File: src/rtl/reg_load_arbiter_pkg.sv
// Shared definitions for the two-requester register-load arbiter:
// FSM state encoding and default widths.
package reg_load_arbiter_pkg;

  localparam int N_DEFAULT  = 4;
  localparam int CW_DEFAULT = 8;

  typedef enum logic [1:0] {
    IDLE = 2'b00,
    LOAD = 2'b01,
    ACK  = 2'b10
  } state_e;

endpackage : reg_load_arbiter_pkg

File: src/rtl/reg_load_arbiter_rr_pick2.sv
// Combinational 2-way round-robin picker: on a tie the requester that is
// not the current owner wins.
module rr_pick2 (
  input  logic req0,
  input  logic req1,
  input  logic owner,
  output logic grant,
  output logic valid
);

  // Tie goes to the non-owner; a lone request wins outright.
  always_comb begin
    valid = req0 | req1;
    grant = 1'b0;
    if (req0 && req1) begin
      grant = ~owner;
    end else if (req1) begin
      grant = 1'b1;
    end else begin
      grant = 1'b0;
    end
  end

endmodule : rr_pick2

File: src/rtl/reg_load_arbiter.sv
// Shares one external loadable register between two requesters: picks a
// winner, drives d/load for one clock, then acks and counts the load.
module reg_load_arbiter
  import reg_load_arbiter_pkg::*;
#(
  parameter int n  = N_DEFAULT,
  parameter int CW = CW_DEFAULT
) (
  input  logic          ck,
  input  logic          reset,
  input  logic          req0,
  input  logic [n-1:0]  d0,
  input  logic          req1,
  input  logic [n-1:0]  d1,
  output logic          ack0,
  output logic          ack1,
  output logic          load,
  output logic [n-1:0]  d,
  output logic          busy,
  output logic          owner,
  output logic [CW-1:0] nloads
);

  state_e          state_q;
  logic            load_q;
  logic            ack0_q;
  logic            ack1_q;
  logic            busy_q;
  logic            owner_q;
  logic [n-1:0]    d_q;
  logic [CW-1:0]   nloads_q;
  logic [CW-1:0]   nloads_d;
  logic            pick_grant;
  logic            pick_valid;

  rr_pick2 u_pick (
    .req0  (req0),
    .req1  (req1),
    .owner (owner_q),
    .grant (pick_grant),
    .valid (pick_valid)
  );

  // Counter wraps silently at 2^CW.
  assign nloads_d = nloads_q + CW'(1'b1);

  // Arbitration FSM with all outputs registered; owner resets to 1 so
  // requester 0 wins the first tie.
  always_ff @(posedge ck or posedge reset) begin
    if (reset) begin
      state_q  <= IDLE;
      load_q   <= 1'b0;
      ack0_q   <= 1'b0;
      ack1_q   <= 1'b0;
      busy_q   <= 1'b0;
      owner_q  <= 1'b1;
      d_q      <= '0;
      nloads_q <= '0;
    end else begin
      case (state_q)
        IDLE: begin
          ack0_q <= 1'b0;
          ack1_q <= 1'b0;
          if (pick_valid) begin
            state_q <= LOAD;
            load_q  <= 1'b1;
            busy_q  <= 1'b1;
            owner_q <= pick_grant;
            d_q     <= pick_grant ? d1 : d0;
          end else begin
            state_q <= IDLE;
            load_q  <= 1'b0;
            busy_q  <= 1'b0;
          end
        end
        LOAD: begin
          // Register captures d on this edge; ack goes to the owner.
          state_q <= ACK;
          load_q  <= 1'b0;
          ack0_q  <= ~owner_q;
          ack1_q  <= owner_q;
          busy_q  <= 1'b1;
        end
        ACK: begin
          state_q  <= IDLE;
          load_q   <= 1'b0;
          ack0_q   <= 1'b0;
          ack1_q   <= 1'b0;
          busy_q   <= 1'b0;
          nloads_q <= nloads_d;
        end
        default: begin
          state_q <= IDLE;
          load_q  <= 1'b0;
          ack0_q  <= 1'b0;
          ack1_q  <= 1'b0;
          busy_q  <= 1'b0;
        end
      endcase
    end
  end

  assign ack0   = ack0_q;
  assign ack1   = ack1_q;
  assign load   = load_q;
  assign d      = d_q;
  assign busy   = busy_q;
  assign owner  = owner_q;
  assign nloads = nloads_q;

endmodule : reg_load_arbiter

File: config.mk
export PLATFORM = asap7
export DESIGN_NAME = reg_load_arbiter
export DESIGN_NICKNAME = d
export VERILOG_FILES = /design/src/rtl/reg_load_arbiter_pkg.sv /design/src/rtl/reg_load_arbiter_rr_pick2.sv /design/src/rtl/reg_load_arbiter.sv
export SDC_FILE = /design/constraint.sdc
export NUM_CORES = 1
export LEC_CHECK = 0
export ABC_AREA = 1
export ABC_CLOCK_PERIOD_IN_PS = 310
export BUFFER_PORTS_ARGS = -buffer_cell BUFx4_ASAP7_75t_R
export CORE_MARGIN = 2
export CORE_UTILIZATION = 43
export CORNER = WC
export CTS_CLUSTER_SIZE = 40
export DETAILED_ROUTE_END_ITERATION = 12
export PLACE_DENSITY = 0.78
export SETUP_SLACK_MARGIN = 15.0
export SLEW_MARGIN = 20
export SYNTH_ARGS = -nofsm -noshare
export SYNTH_HDL_FRONTEND = slang
export SYNTH_HIERARCHICAL = 1
export SYNTH_MINIMUM_KEEP_SIZE = 0
export SYNTH_SLANG_ARGS = --single-unit
export TNS_END_PERCENT = 1
File: constraint.sdc
# times in ps, capacitances in fF
create_clock -name ck -period 310 [get_ports ck]
set_clock_uncertainty 20 [all_clocks]
set_input_delay 46.5 -clock ck [delete_from_list [all_inputs] [get_ports ck]]
set_output_delay 46.5 -clock ck [all_outputs]
set_load 1 [all_outputs]
After elaboration in Yosys (flattened, before gate mapping)

Index checks and enable logic that the tools add are counted.

Register bits: 19
Word-level logic and storage cells: 26

Add/sub/neg operators: 1
Equality and inequality tests: 2
Reductions and logical operators: 3
Bitwise gates (word level): 2
Mux-type cells: 10

Operators by type and width:

| cell                                                            | count |
|---|---|
| 8-bit by 1-bit adder with 8-bit output, second input constant   | 1 |
| 1-bit two-way mux                                               | 7 |
| 4-bit two-way mux                                               | 1 |
| 2-bit one-hot mux with 2 select lines                           | 1 |
| 2-bit by 1-bit == test with 1-bit output, second input constant | 1 |
| 2-bit == test, second input constant                            | 1 |
| 2-bit logical NOT                                               | 1 |
| 1-bit one-hot mux with 2 select lines                           | 1 |
| 2-bit AND reduction                                             | 1 |
| 1-bit logical AND                                               | 1 |
| 1-bit inverter                                                  | 1 |
| 1-bit bitwise OR                                                | 1 |

Logic depth before layout (Yosys ltp)

Gate-level depths: netlist (run 1).

Depth after elaboration: 3
Depth in mapped cells: 6

Modules after synthesis

Netlist (run 1), hierarchy kept.

By module, submodules not included:

| module           | times used | cells each | seq. area each (um^2) | area each (um^2) |
|---|---|---|---|---|
| reg_load_arbiter | 1          | 90         | 6.823                 | 13.064 |
| rr_pick2         | 1          | 3          | 0.000                 | 0.262 |

Worst setup path after synthesis (run 1)

Ideal clock, no wire load.

Path kind: reg-to-reg
Start point: reg state_q[1]
End point: reg d_q[0] (netlist: d[0])
Buffers on the path: 1
Required time: 256.0 ps
Period minus slack after synthesis: 337.4 ps
Arrival: 283.4 ps
Cell stages (with the launch flop): 6
Path slack: -27.4 ps
Cell sequence: DFFASRHQNx1 -> INVx2 -> OR3x1 -> BUFx6f -> NAND2x1 -> OA21x2

Word-level cells in the longest chain between the ends: 2

Ends and longest elaborated chain:

| element                              | line                   | text |
|---|---|---|
| start: declaration                   | reg_load_arbiter.sv:24 | `state_e state_q;` |
| start signal: assignment             | reg_load_arbiter.sv:51 | `state_q <= IDLE;` |
| start signal: assignment             | reg_load_arbiter.sv:65 | `state_q <= LOAD;` |
| start signal: assignment             | reg_load_arbiter.sv:71 | `state_q <= IDLE;` |
| 2-bit logical NOT                    | reg_load_arbiter.sv:60 | `case (state_q)` |
| 2-bit AND reduction (no source line) | -                      |  |
| end signal: assignment               | reg_load_arbiter.sv:69 | `d_q <= pick_grant ? d1 : d0;` |
| end: declaration                     | reg_load_arbiter.sv:30 | `logic [n-1:0] d_q;` |

No other way between the ends.
A chain may end at the register's enable or synchronous reset.

Worst setup path after layout (run 1)

Start point: reg owner_q (netlist: owner)
End point: reg d_q[1] (netlist: d[1])

Word-level cells in the longest chain between the ends: 3

Ends and longest elaborated chain:

| element                  | line                            | text |
|---|---|---|
| start: declaration       | reg_load_arbiter.sv:29          | `logic owner_q;` |
| start signal: assignment | reg_load_arbiter.sv:68          | `owner_q <= pick_grant;` |
| 1-bit inverter           | reg_load_arbiter_rr_pick2.sv:16 | `grant = ~owner;` |
| 1-bit two-way mux        | reg_load_arbiter_rr_pick2.sv:15 | `if (req0 && req1) begin` |
| via pick_grant           | reg_load_arbiter.sv:33          | `logic pick_grant;` |
| 4-bit two-way mux        | reg_load_arbiter.sv:69          |  |

The timed path passes the listed nets, and every way through them passes these cells.

==> flow_summary_export.csv, run 1 <==
group,metric,value,unit
sta,period_minus_slack,327.9,ps
global_route,grt_pass1_vias,1165,
place,io_buffers,28,
flow_run,cap_violations,0,
floorplan,top_level_pins,29,
synth,postSynthRegisterBits,18,
floorplan,row_cnt,20,
place,place_congestion,0.4735,
sta,finalCritPeriodShare,1.058,
floorplan,floorplan.initialDensity,0.4480,
route,wl,295,um
setup_path,worstPathMaxFanout,6,
route,vias_per_inst,4.957,
layout,finish.net_count,183,
sta,max_clock_freq,3.050,GHz
route,drt-wirelength-per-cell,1.411,um
synth,synth_most_common_cell,"INVx1_ASAP7_75t_R",
route,drt_drc_violations_left,0,
power,vdd_drop_max,8.404,mV
sta,timing.hold.ws,-1.618,ps
synth,synth_common_cells,"21 x INVx1_ASAP7_75t_R, 18 x DFFASRHQNx1_ASAP7_75t_R, 8 x NAND2x1_ASAP7_75t_R, 6 x AO21x1_ASAP7_75t_R",
sta,max-slew-margin-rel,0.5348,
clock_network,clkSlewWorstSetupHoldPaths,45,ps
clock_network,cts_sinks,18,
hold_path,worstHoldPathType,"in -> async",
sta,hold_viol_final,9,
power,static-leakage-power,237.9,nW
layout,syn_to_final_growth,61.05,%
sta,setup_slack,-17.87,ps
route,drt_first_iter_violations,5,
power,report.power.total,322.0,uW
sta,setup_repair_after_global_routing_missed_its_margin,"yes",
global_route,grtUsagem3,0.09881,
setup_path,critPathKind,"reg -> reg",
status,violations,"negative hold slack, negative setup slack",
layout,finish.instance_area,21.46,um2
setup_path,timing.critical_path.required,334,ps
synth,synth_cell_type_count,19,
clock_network,clk_path_buf_depth,2,
synth,ys_seq_area_frac,0.5120,
layout,antenna-diode-count,0,
floorplan,floorplan.die.height,9.566,um
setup_path,worst_ep_arrival_time,352,ps
place,place_area,19.35,um2
setup_path,setup.worst_path.end_class,"flip-flop",
synth,synth_top_area_frac,0.5120,
clock_network,clock_tree.root_cell,"BUFx2_ASAP7_75t_R",
setup_path,rrSetupSlack,-18,ps
synth,synthCells,93,
synth,yosysWarnings,33,
sta,finalSetupViolations,14,
global_route,grt.overflow.total,0,
global_route,groute.layer.m4.usage,0.006343,
synth,synth_top_area_cell,"DFFASRHQNx1_ASAP7_75t_R",
power,power_density_over_the_cells,15000,mW/mm2
floorplan,core,29.74,um2
global_route,global_route.peak_usage_layer,"M3",
global_route,grt_max_degree,12,
route,drtAntennaViolNets,0,
global_route,grt_first_pass_wirelength,490,um
synth,synth.top_cells.by_area,"DFFASRHQNx1_ASAP7_75t_R 51%, INVx1_ASAP7_75t_R 6.9%, NAND2x1_ASAP7_75t_R 5.3%",
route,dr.pass1.iters,2,
synth,yosys_most_used_dff,"DFFASRHQNx1_ASAP7_75t_R",
synth,postSynthAreaPerCell,0.1433,um2
floorplan,chipWidth,9.566,um
route,route.vias.total,1036,
status,outcome,"complete, but fails checks",
floorplan,die-area,91.51,um2
synth,async_reset_ff_frac,1.000,
clock_network,tritoncts.num_buffers,3,
synth,netlist_area,13.33,um2
global_route,grt_use_total,0.04134,
sta,drv_slew,0,
layout,layout-drive-gt1-share,0.5385,
place,hpwlAfterDp,234.9,um
clock_network,worstSkewPairLatency,65,ps
global_route,globalRoutem2Util,0.06533,
clock_network,cts_tree,"built",
clock_network,h-tree-depth,1,
sta,timing_worst_slew_pin_value,148.9,ps
setup_path,critical_path.startpoint_type,"flip-flop",
setup_path,reg2regPathDepth,6,
sequential cells by signal, indices dropped and copies added (netlist names):
signal	count
load	1
ack0	1
d	4
owner	1
state_q	1
busy	1
ack1	1
nloads	8
cell usage in the layout, fill, tap and decap left out, drive strengths merged:
cell type  instances
AO21               6
DFFASRHQN         18
NOR2               6
OA21               5
AND2               5
NAND2              8
TIEHI             18
INV               24
OR3                1
AOI21              4
OR2                2
BUF               60
NAND3              2
AND3               3
XOR2               4
NOR3               3
area by class of cell:
class / instances / area, um2
clock buffers: 3 / 0.2187
tie cells: 18 / 0.7873
fillers: 152 / 8.281
repair buffers: 57 / 5.759
inverters: 24 / 1.254
multi-input cells: 49 / 5.453
well taps: 40 / 1.166
flip-flops and latches: 18 / 6.823
through the flow:
step,setup TNS (ps),utilization,setup slack [ps],std cells
2_1_floorplan,-112.8,-,-27.42,110
3_3_place_gp,-96.64,0.6505,-13.38,194
3_5_place_dp,-144.2,0.6505,-21.96,194
4_1_cts,-101.2,0.7142,-12.41,209
5_1_grt,-266.0,0.7216,-28.82,209
6_report,-142.7,0.7216,-17.87,209
worst max-delay path: stages, from the launching register on:
cell	delay [ps]
DFFASRHQNx1_ASAP7_75t_R	98
INVx1_ASAP7_75t_R	23
BUFx3_ASAP7_75t_R	31
AOI21x1_ASAP7_75t_R	39
AND2x2_ASAP7_75t_R	40
AO21x1_ASAP7_75t_R	24
OA21x2_ASAP7_75t_R	31
cell families (layout without fill, tap and decap cells):
kind of cell / after synthesis / after routing / share of synthesized area
simple gates: 30 / 30 / 0.2287
buf+inv: 25 / 84 / 0.09519
flops: 18 / 18 / 0.5120
compound gates: 15 / 15 / 0.1127
xor+xnor: 4 / 4 / 0.04814
other cells: 1 / 18 / 0.003282
final timing paths:
check | start | end
max | owner | d[1]
min | reset | busy
max reg2reg | owner | d[1]
min reg2reg | d[3] | d[3]
max in group asynchronous | reset | d[3]
min in group ck | d0[0] | d[0]
timing repair:
item | CTS | global route
gates resized for setup | 30 | 12
setup endpoints to repair | 26 | 27
pin swaps | 4 | 1
setup buffers | 12 | 0
hold buffers | 0 | 0
power breakdown:
part	total [mW]	internal (mW)	switching (mW)	leakage, nW
logic	0.201	0.117	0.0842	193
clock network	0.0233	0.00784	0.0155	2.83
registers	0.0973	0.0829	0.0144	41.7
total	0.322	0.208	0.114	238
metal layers:
| layer | wire length, um | vias to the layer above |
|---|---|---|
| M1 | - | 410 |
| M2 | 88 | 557 |
| M3 | 171 | 42 |
| M4 | 10 | 27 |
| M5 | 24 | 0 |
| M6 | 0 | 0 |
| M7 | 0 | - |
Power figures use the tool's default switching activity.
==> run 2: changes to the inputs <==
--- a/config.mk
+++ b/config.mk
@@ -9,11 +9,11 @@
 export ABC_CLOCK_PERIOD_IN_PS = 310
 export BUFFER_PORTS_ARGS = -buffer_cell BUFx4_ASAP7_75t_R
 export CORE_MARGIN = 2
-export CORE_UTILIZATION = 43
+export CORE_UTILIZATION = 47
 export CORNER = WC
 export CTS_CLUSTER_SIZE = 40
 export DETAILED_ROUTE_END_ITERATION = 12
-export PLACE_DENSITY = 0.78
+export PLACE_DENSITY = 0.83
 export SETUP_SLACK_MARGIN = 15.0
 export SLEW_MARGIN = 20
 export SYNTH_ARGS = -nofsm -noshare
==> run 2 against run 1 <==
Effect of this change: the flow finishes with violations (negative setup slack); sequential power up 0.8%; register-to-register slack worse by 9.9 ps; fmax down 3.0%; setup slack worse by 10 ps; total power up 0.62%; sequential share of layout area up 0.57 points; combinational power down 4%; critical path depth down 2; final area down 1.8%; via count down 4.4%; critical path type is now reg -> out; critical endpoint is now load.
==> flow_summary_export.csv, run 2 (synthesis results as in run 1) <==
group,metric,value,unit
status,outcome,"complete, but fails checks",
status,violations,"negative setup slack",
place,hpwlAfterDp,241.6,um
layout,sequential_cell_area,6.823,um2
sta,timing.hold.ws,3.133,ps
floorplan,chipWidth,9.324,um
clock_network,cts_sinks,18,
route,wl,289,um
sta,hold_viol_final,0,
floorplan,core,26.87,um2
route,route.layer.m2.wl,100,um
clock_network,h-tree-depth,1,
global_route,grt.overflow.total,0,
layout,finish.utilization,0.7846,
route,drtAntennaViolNets,0,
power,power_density_over_the_cells,15370,mW/mm2
layout,mostFrequentLayoutCells,"18 x DFFASRHQNx1_ASAP7_75t_R, 18 x TIEHIx1_ASAP7_75t_R, 16 x BUFx2_ASAP7_75t_R",
clock_network,clock_tree.root_cell,"BUFx2_ASAP7_75t_R",
sta,finalCritPeriodShare,1.090,
place,place_congestion,0.4779,
sta,timing_worst_slew_pin_value,95.32,ps
layout,largest_register_ffs,8,
setup_path,worst_ep_arrival_time,271,ps
clock_network,tritoncts.num_buffers,3,
sta,period_minus_slack,338.0,ps
sta,finalSetupViolations,19,
route,vias_per_inst,4.901,
layout,layout-drive-gt1-share,0.5122,
floorplan,top_level_pins,29,
clock_network,worstSkewPairLatency,67,ps
power,power.share.switching,0.3488,
route,drt-wirelength-per-cell,1.431,um
power,power_frac_comb,0.596,
setup_path,timing.critical_path.required,244,ps
layout,finish.instance_area,21.08,um2
sta,max-slew-margin-rel,0.7021,
layout,syn_to_final_growth,58.21,%
clock_network,clkSlewWorstSetupHoldPaths,49,ps
route,dr.pass1.iters,2,
global_route,grt_first_pass_wirelength,459,um
route,drt_first_iter_violations,5,
sta,setup_repair_after_global_routing_missed_its_margin,"yes",
clock_network,clk_path_buf_depth,2,
flow_run,cap_violations,0,
floorplan,die-area,86.94,um2
clock_network,cts_tree,"built",
floorplan,row_cnt,19,
layout,antenna-diode-count,0,
setup_path,setup.worst_path.end_class,"output port",
power,pwr-share-clk,0.101,
power,report.power.total,324.0,uW
global_route,grt_use_total,0.04090,
route,m4_routed_wirelength,12,um
power,p_switching,113.0,uW
global_route,grt_pass1_vias,1015,
layout,fillerInstances,124,
hold_path,worstHoldPathType,"in -> async",
setup_path,critPathKind,"reg -> out",
sta,setup_slack,-27.98,ps
power,static-leakage-power,234.4,nW
place,place_area,19.36,um2
global_route,grt_max_degree,15,
route,dr_wl_m3,154,um
power,seq_power_share,0.303,
place,io_buffers,28,
route,route.vias.total,990,
route,drt_drc_violations_left,0,
setup_path,worstPathMaxFanout,2,
setup_path,critical_path.startpoint_type,"flip-flop",
layout,footprint_of_the_multi_input_gates,5.365,um2
layout,finish.net_count,177,
sta,drv_slew,0,
floorplan,floorplan.initialDensity,0.4959,
power,internal-power,210.8,uW
power,vdd_drop_max,8.258,mV
sta,timing.setup.tns,-229.6,ps
sta,max_clock_freq,2.959,GHz
floorplan,floorplan.die.height,9.324,um
## run 2: changes by cell type in the layout (fill, tap and decap cells not counted)
cell                 previous run  this run
BUFx3_ASAP7_75t_R              11         6
BUFx2_ASAP7_75t_R              18        16
BUFx6f_ASAP7_75t_R             10        12
BUFx4_ASAP7_75t_R              14        13
BUFx8_ASAP7_75t_R               0         1
INVx1_ASAP7_75t_R              14        15
INVx2_ASAP7_75t_R               7         6
NAND2x1_ASAP7_75t_R             8         7
NAND2x2_ASAP7_75t_R             0         1
NOR3x1_ASAP7_75t_R              2         3
NOR3x2_ASAP7_75t_R              1         0
OR3x1_ASAP7_75t_R               0         1
OR3x2_ASAP7_75t_R               1         0
## run 2: worst max-delay path, cell delays in order (launching register included)
cell and delay [ps]:
DFFASRHQNx1_ASAP7_75t_R 118, INVx4_ASAP7_75t_R 19, BUFx6f_ASAP7_75t_R 26, BUFx6f_ASAP7_75t_R 21, BUFx6f_ASAP7_75t_R 20
## run 2: power groups by stage
stage	registers, mW	logic, mW	clock network (mW)
after detailed placement	0.100	0.160	0
after global placement	0.0993	0.157	0
final	0.0981	0.193	0.0327
after global routing	0.0994	0.202	0.0346
after CTS	0.0971	0.188	0.0333
after floorplan	0.105	0.0821	0
## run 2: metrics by stage
step | worst slack (ps) | instances
2_1_floorplan | -27.42 | 110
3_3_place_gp | -3.971 | 193
3_5_place_dp | -7.758 | 193
4_1_cts | -29.44 | 202
5_1_grt | -38.04 | 202
6_report | -27.98 | 202
## run 2: path summary, 6_finish.rpt
check                           from          to  slack (ps)  depth (start not counted)
min in group ck                d0[0]        d[0]          26                          3
max in group asynchronous      reset  state_q[1]         159                          4
max                             load        load         -28                          4
min                            reset        d[1]           3                          3
max reg2reg                     load   nloads[7]         -28                          6
min reg2reg                nloads[5]   nloads[5]          80                          1
## run 2: metal layers
| metal | GRT usage | up-vias | part of all wire |
|---|---|---|---|
| M7 | 0 | - | 0 |
| M2 | 0.07236 | 520 | 0.35 |
| M1 | - | 400 | - |
| M5 | 0.02434 | 0 | 0.080 |
| M4 | 0.009246 | 24 | 0.042 |
| M6 | 0 | 0 | 0 |
| M3 | 0.09205 | 46 | 0.53 |
## run 2: cell type report
class / count / share of cell area
flip-flops and latches: 18 / 0.3237
multi-input cells: 49 / 0.2545
repair buffers: 51 / 0.2545
inverters: 24 / 0.05878
well taps: 38 / 0.05256
tie cells: 18 / 0.03734
clock buffers: 4 / 0.01867
## run 2: timing repair
| item | in CTS | in global routing |
|---|---|---|
| resized for setup | 34 | 10 |
| gates cloned | 0 | 0 |
| endpoints found under the hold margin | 4 | 0 |
| pin swaps | 2 | 2 |
| setup buffers | 4 | 0 |
| hold buffers | 1 | 0 |
| endpoints found under the setup margin | 26 | 28 |
==> run 3: changes to the inputs <==
--- a/config.mk
+++ b/config.mk
@@ -6,7 +6,7 @@
 export NUM_CORES = 1
 export LEC_CHECK = 0
 export ABC_AREA = 1
-export ABC_CLOCK_PERIOD_IN_PS = 310
+export ABC_CLOCK_PERIOD_IN_PS = 290
 export BUFFER_PORTS_ARGS = -buffer_cell BUFx4_ASAP7_75t_R
 export CORE_MARGIN = 2
 export CORE_UTILIZATION = 47
==> constraint.sdc (replaced) <==
# times in ps, capacitances in fF
create_clock -name ck -period 290 [get_ports ck]
set_clock_uncertainty 20 [all_clocks]
set_input_delay 43.5 -clock ck [delete_from_list [all_inputs] [get_ports ck]]
set_output_delay 43.5 -clock ck [all_outputs]
set_load 1 [all_outputs]
==> run 3 against run 2 <==
Effect of this change: the flow still finishes with violations (negative setup slack); setup slack got worse by 13 ps; sequential cell count unchanged; final cell count increased by 7.4%; highest routed layer unchanged; combinational power increased by 23%.
==> flow_summary_export.csv, run 3 (synthesis results as in run 1) <==
group,metric,value,unit
route,route.layer.m2.wl,116,um
route,dr.pass1.iters,2,
global_route,grt_pass1_vias,1060,
place,hpwlAfterDp,233,um
layout,antenna-diode-count,0,
clock_network,cts_tree,"built",
layout,mostFrequentLayoutCells,"24 x BUFx2_ASAP7_75t_R, 18 x DFFASRHQNx1_ASAP7_75t_R, 18 x TIEHIx1_ASAP7_75t_R",
power,static-leakage-power,259.0,nW
global_route,grt_first_pass_wirelength,540,um
route,drt_first_iter_violations,7,
route,vias_per_inst,5.226,
place,place_area,19.44,um2
sta,timing_worst_slew_pin_value,94.17,ps
clock_network,clkSlewWorstSetupHoldPaths,50,ps
clock_network,clk_path_buf_depth,2,
sta,timing.setup.tns,-631.6,ps
sta,setup_slack,-40.73,ps
clock_network,cts_sinks,18,
global_route,grt_use_total,0.04882,
layout,final_common_cell,"BUFx2_ASAP7_75t_R",
place,io_buffers,28,
route,route.vias.total,1134,
global_route,grt_max_degree,15,
floorplan,row_cnt,19,
clock_network,tritoncts.num_buffers,3,
floorplan,core,26.87,um2
layout,footprint_of_the_multi_input_gates,5.453,um2
route,drtAntennaViolNets,0,
layout,finish.utilization,0.8361,
floorplan,floorplan.die.height,9.324,um
setup_path,worst_ep_arrival_time,352,ps
route,m4_routed_wirelength,30,um
sta,drv_slew,0,
floorplan,chipWidth,9.324,um
setup_path,worstPathMaxFanout,5,
setup_path,critPathKind,"reg -> reg",
floorplan,top_level_pins,29,
setup_path,timing.critical_path.required,311,ps
layout,fillerInstances,116,
setup_path,cell_family_contributing_the_most_delay_on_the_critical_path,"flip-flops",
power,power_density_over_the_cells,16860,mW/mm2
setup_path,critPathSlowestCell,"DFFASRHQNx1_ASAP7_75t_R",
global_route,grt.overflow.total,0,
status,violations,"negative setup slack",
route,drt-wirelength-per-cell,1.659,um
layout,syn_to_final_growth,68.60,%
place,placement.setup.worst_slack,-40.11,ps
setup_path,critical_path.startpoint_type,"flip-flop",
flow_run,cap_violations,0,
setup_path,crit_chain,"INVx2 -> OR3x2 -> BUFx6f -> NAND2x1 -> OA21x2",
place,place_congestion,0.4712,
clock_network,clock_tree.root_cell,"BUFx2_ASAP7_75t_R",
hold_path,worstHoldPathType,"in -> reg",
clock_network,worstSkewPairLatency,68,ps
layout,finish.instance_area,22.47,um2
sta,period_minus_slack,330.7,ps
sta,hold_viol_final,0,
route,wl,360,um
power,report.power.total,378.7,uW
route,dr_wl_m3,188,um
setup_path,critPathBufInv,2,
setup_path,setup.worst_path.end_class,"flip-flop",
floorplan,floorplan.initialDensity,0.4959,
layout,finish.net_count,192,
route,drt_drc_violations_left,0,
setup_path,worst_path_largest_cell_delay,104,ps
sta,setup_repair_after_global_routing_missed_its_margin,"yes",
status,outcome,"complete, but fails checks",
sta,finalSetupViolations,30,
layout,layout-drive-gt1-share,0.5642,
clock_network,h-tree-depth,1,
power,vdd_drop_max,9.159,mV
sta,finalCritPeriodShare,1.140,
layout,largest_register_ffs,8,
layout,sequential_cell_area,6.823,um2
floorplan,die-area,86.94,um2
sta,max_clock_freq,3.024,GHz
sta,max-slew-margin-rel,0.7057,
[run 3: cell types whose count changed in the layout (fill, tap and decap cells not counted), moves of 2 or more]
cell,change
BUFx2_ASAP7_75t_R,+8
BUFx3_ASAP7_75t_R,+6
BUFx4_ASAP7_75t_R,-2
BUFx4f_ASAP7_75t_R,+2
[run 3: cell type report]
type,count,area share
tie cells,18,0.03504
clock buffers,4,0.01752
inverters,24,0.05581
flip-flops and latches,18,0.3037
well taps,38,0.04932
repair buffers,66,0.2959
multi-input cells,49,0.2427
[run 3: report_power, final]
group          total [mW]  leakage, nW  internal [mW]  switching [mW]
Sequential          0.105         41.7         0.0886          0.0166
Clock              0.0354         6.13         0.0174          0.0180
Combinational       0.238          211          0.140          0.0979
[run 3: layer usage]
layer / part of all wire / global-route usage
M2: 0.32 / 0.09206
M3: 0.52 / 0.1012
M4: 0.083 / 0.01479
M5: 0.069 / 0.03043
M6: 0 / 0
M7: 0 / 0
[run 3: worst reg2reg max path: stages (launching register included)]
cell                     delay [ps]
DFFASRHQNx1_ASAP7_75t_R         104
INVx2_ASAP7_75t_R                26
OR3x2_ASAP7_75t_R                66
BUFx6f_ASAP7_75t_R               35
NAND2x1_ASAP7_75t_R              17
OA21x2_ASAP7_75t_R               36
[run 3: final timing paths]
check / endpoint / start / cells past startpoint / slack (ps)
max in group asynchronous: load / reset / 5 / 119
max: d[2] / state_q[1] / 5 / -41
max reg2reg: d[2] / state_q[1] / 5 / -41
min: d[0] / d0[0] / 3 / 23
min in group asynchronous: d[1] / reset / 4 / 25
min reg2reg: d[0] / d[0] / 2 / 85
[run 3: per-stage QoR]
step,hold WS [ps],instances
finish,22.70,217
global route,17.42,217
CTS,22.75,211
detailed placement,53.73,195
global placement,51.80,195
floorplan,53.07,110
[run 3: what timing repair did]
action                     CTS  global route
setup buffers               10             6
hold buffers                 2             0
setup endpoints to repair   31            33
pin swaps                    4             4
hold endpoints to repair     4             0
resized for setup           49             4
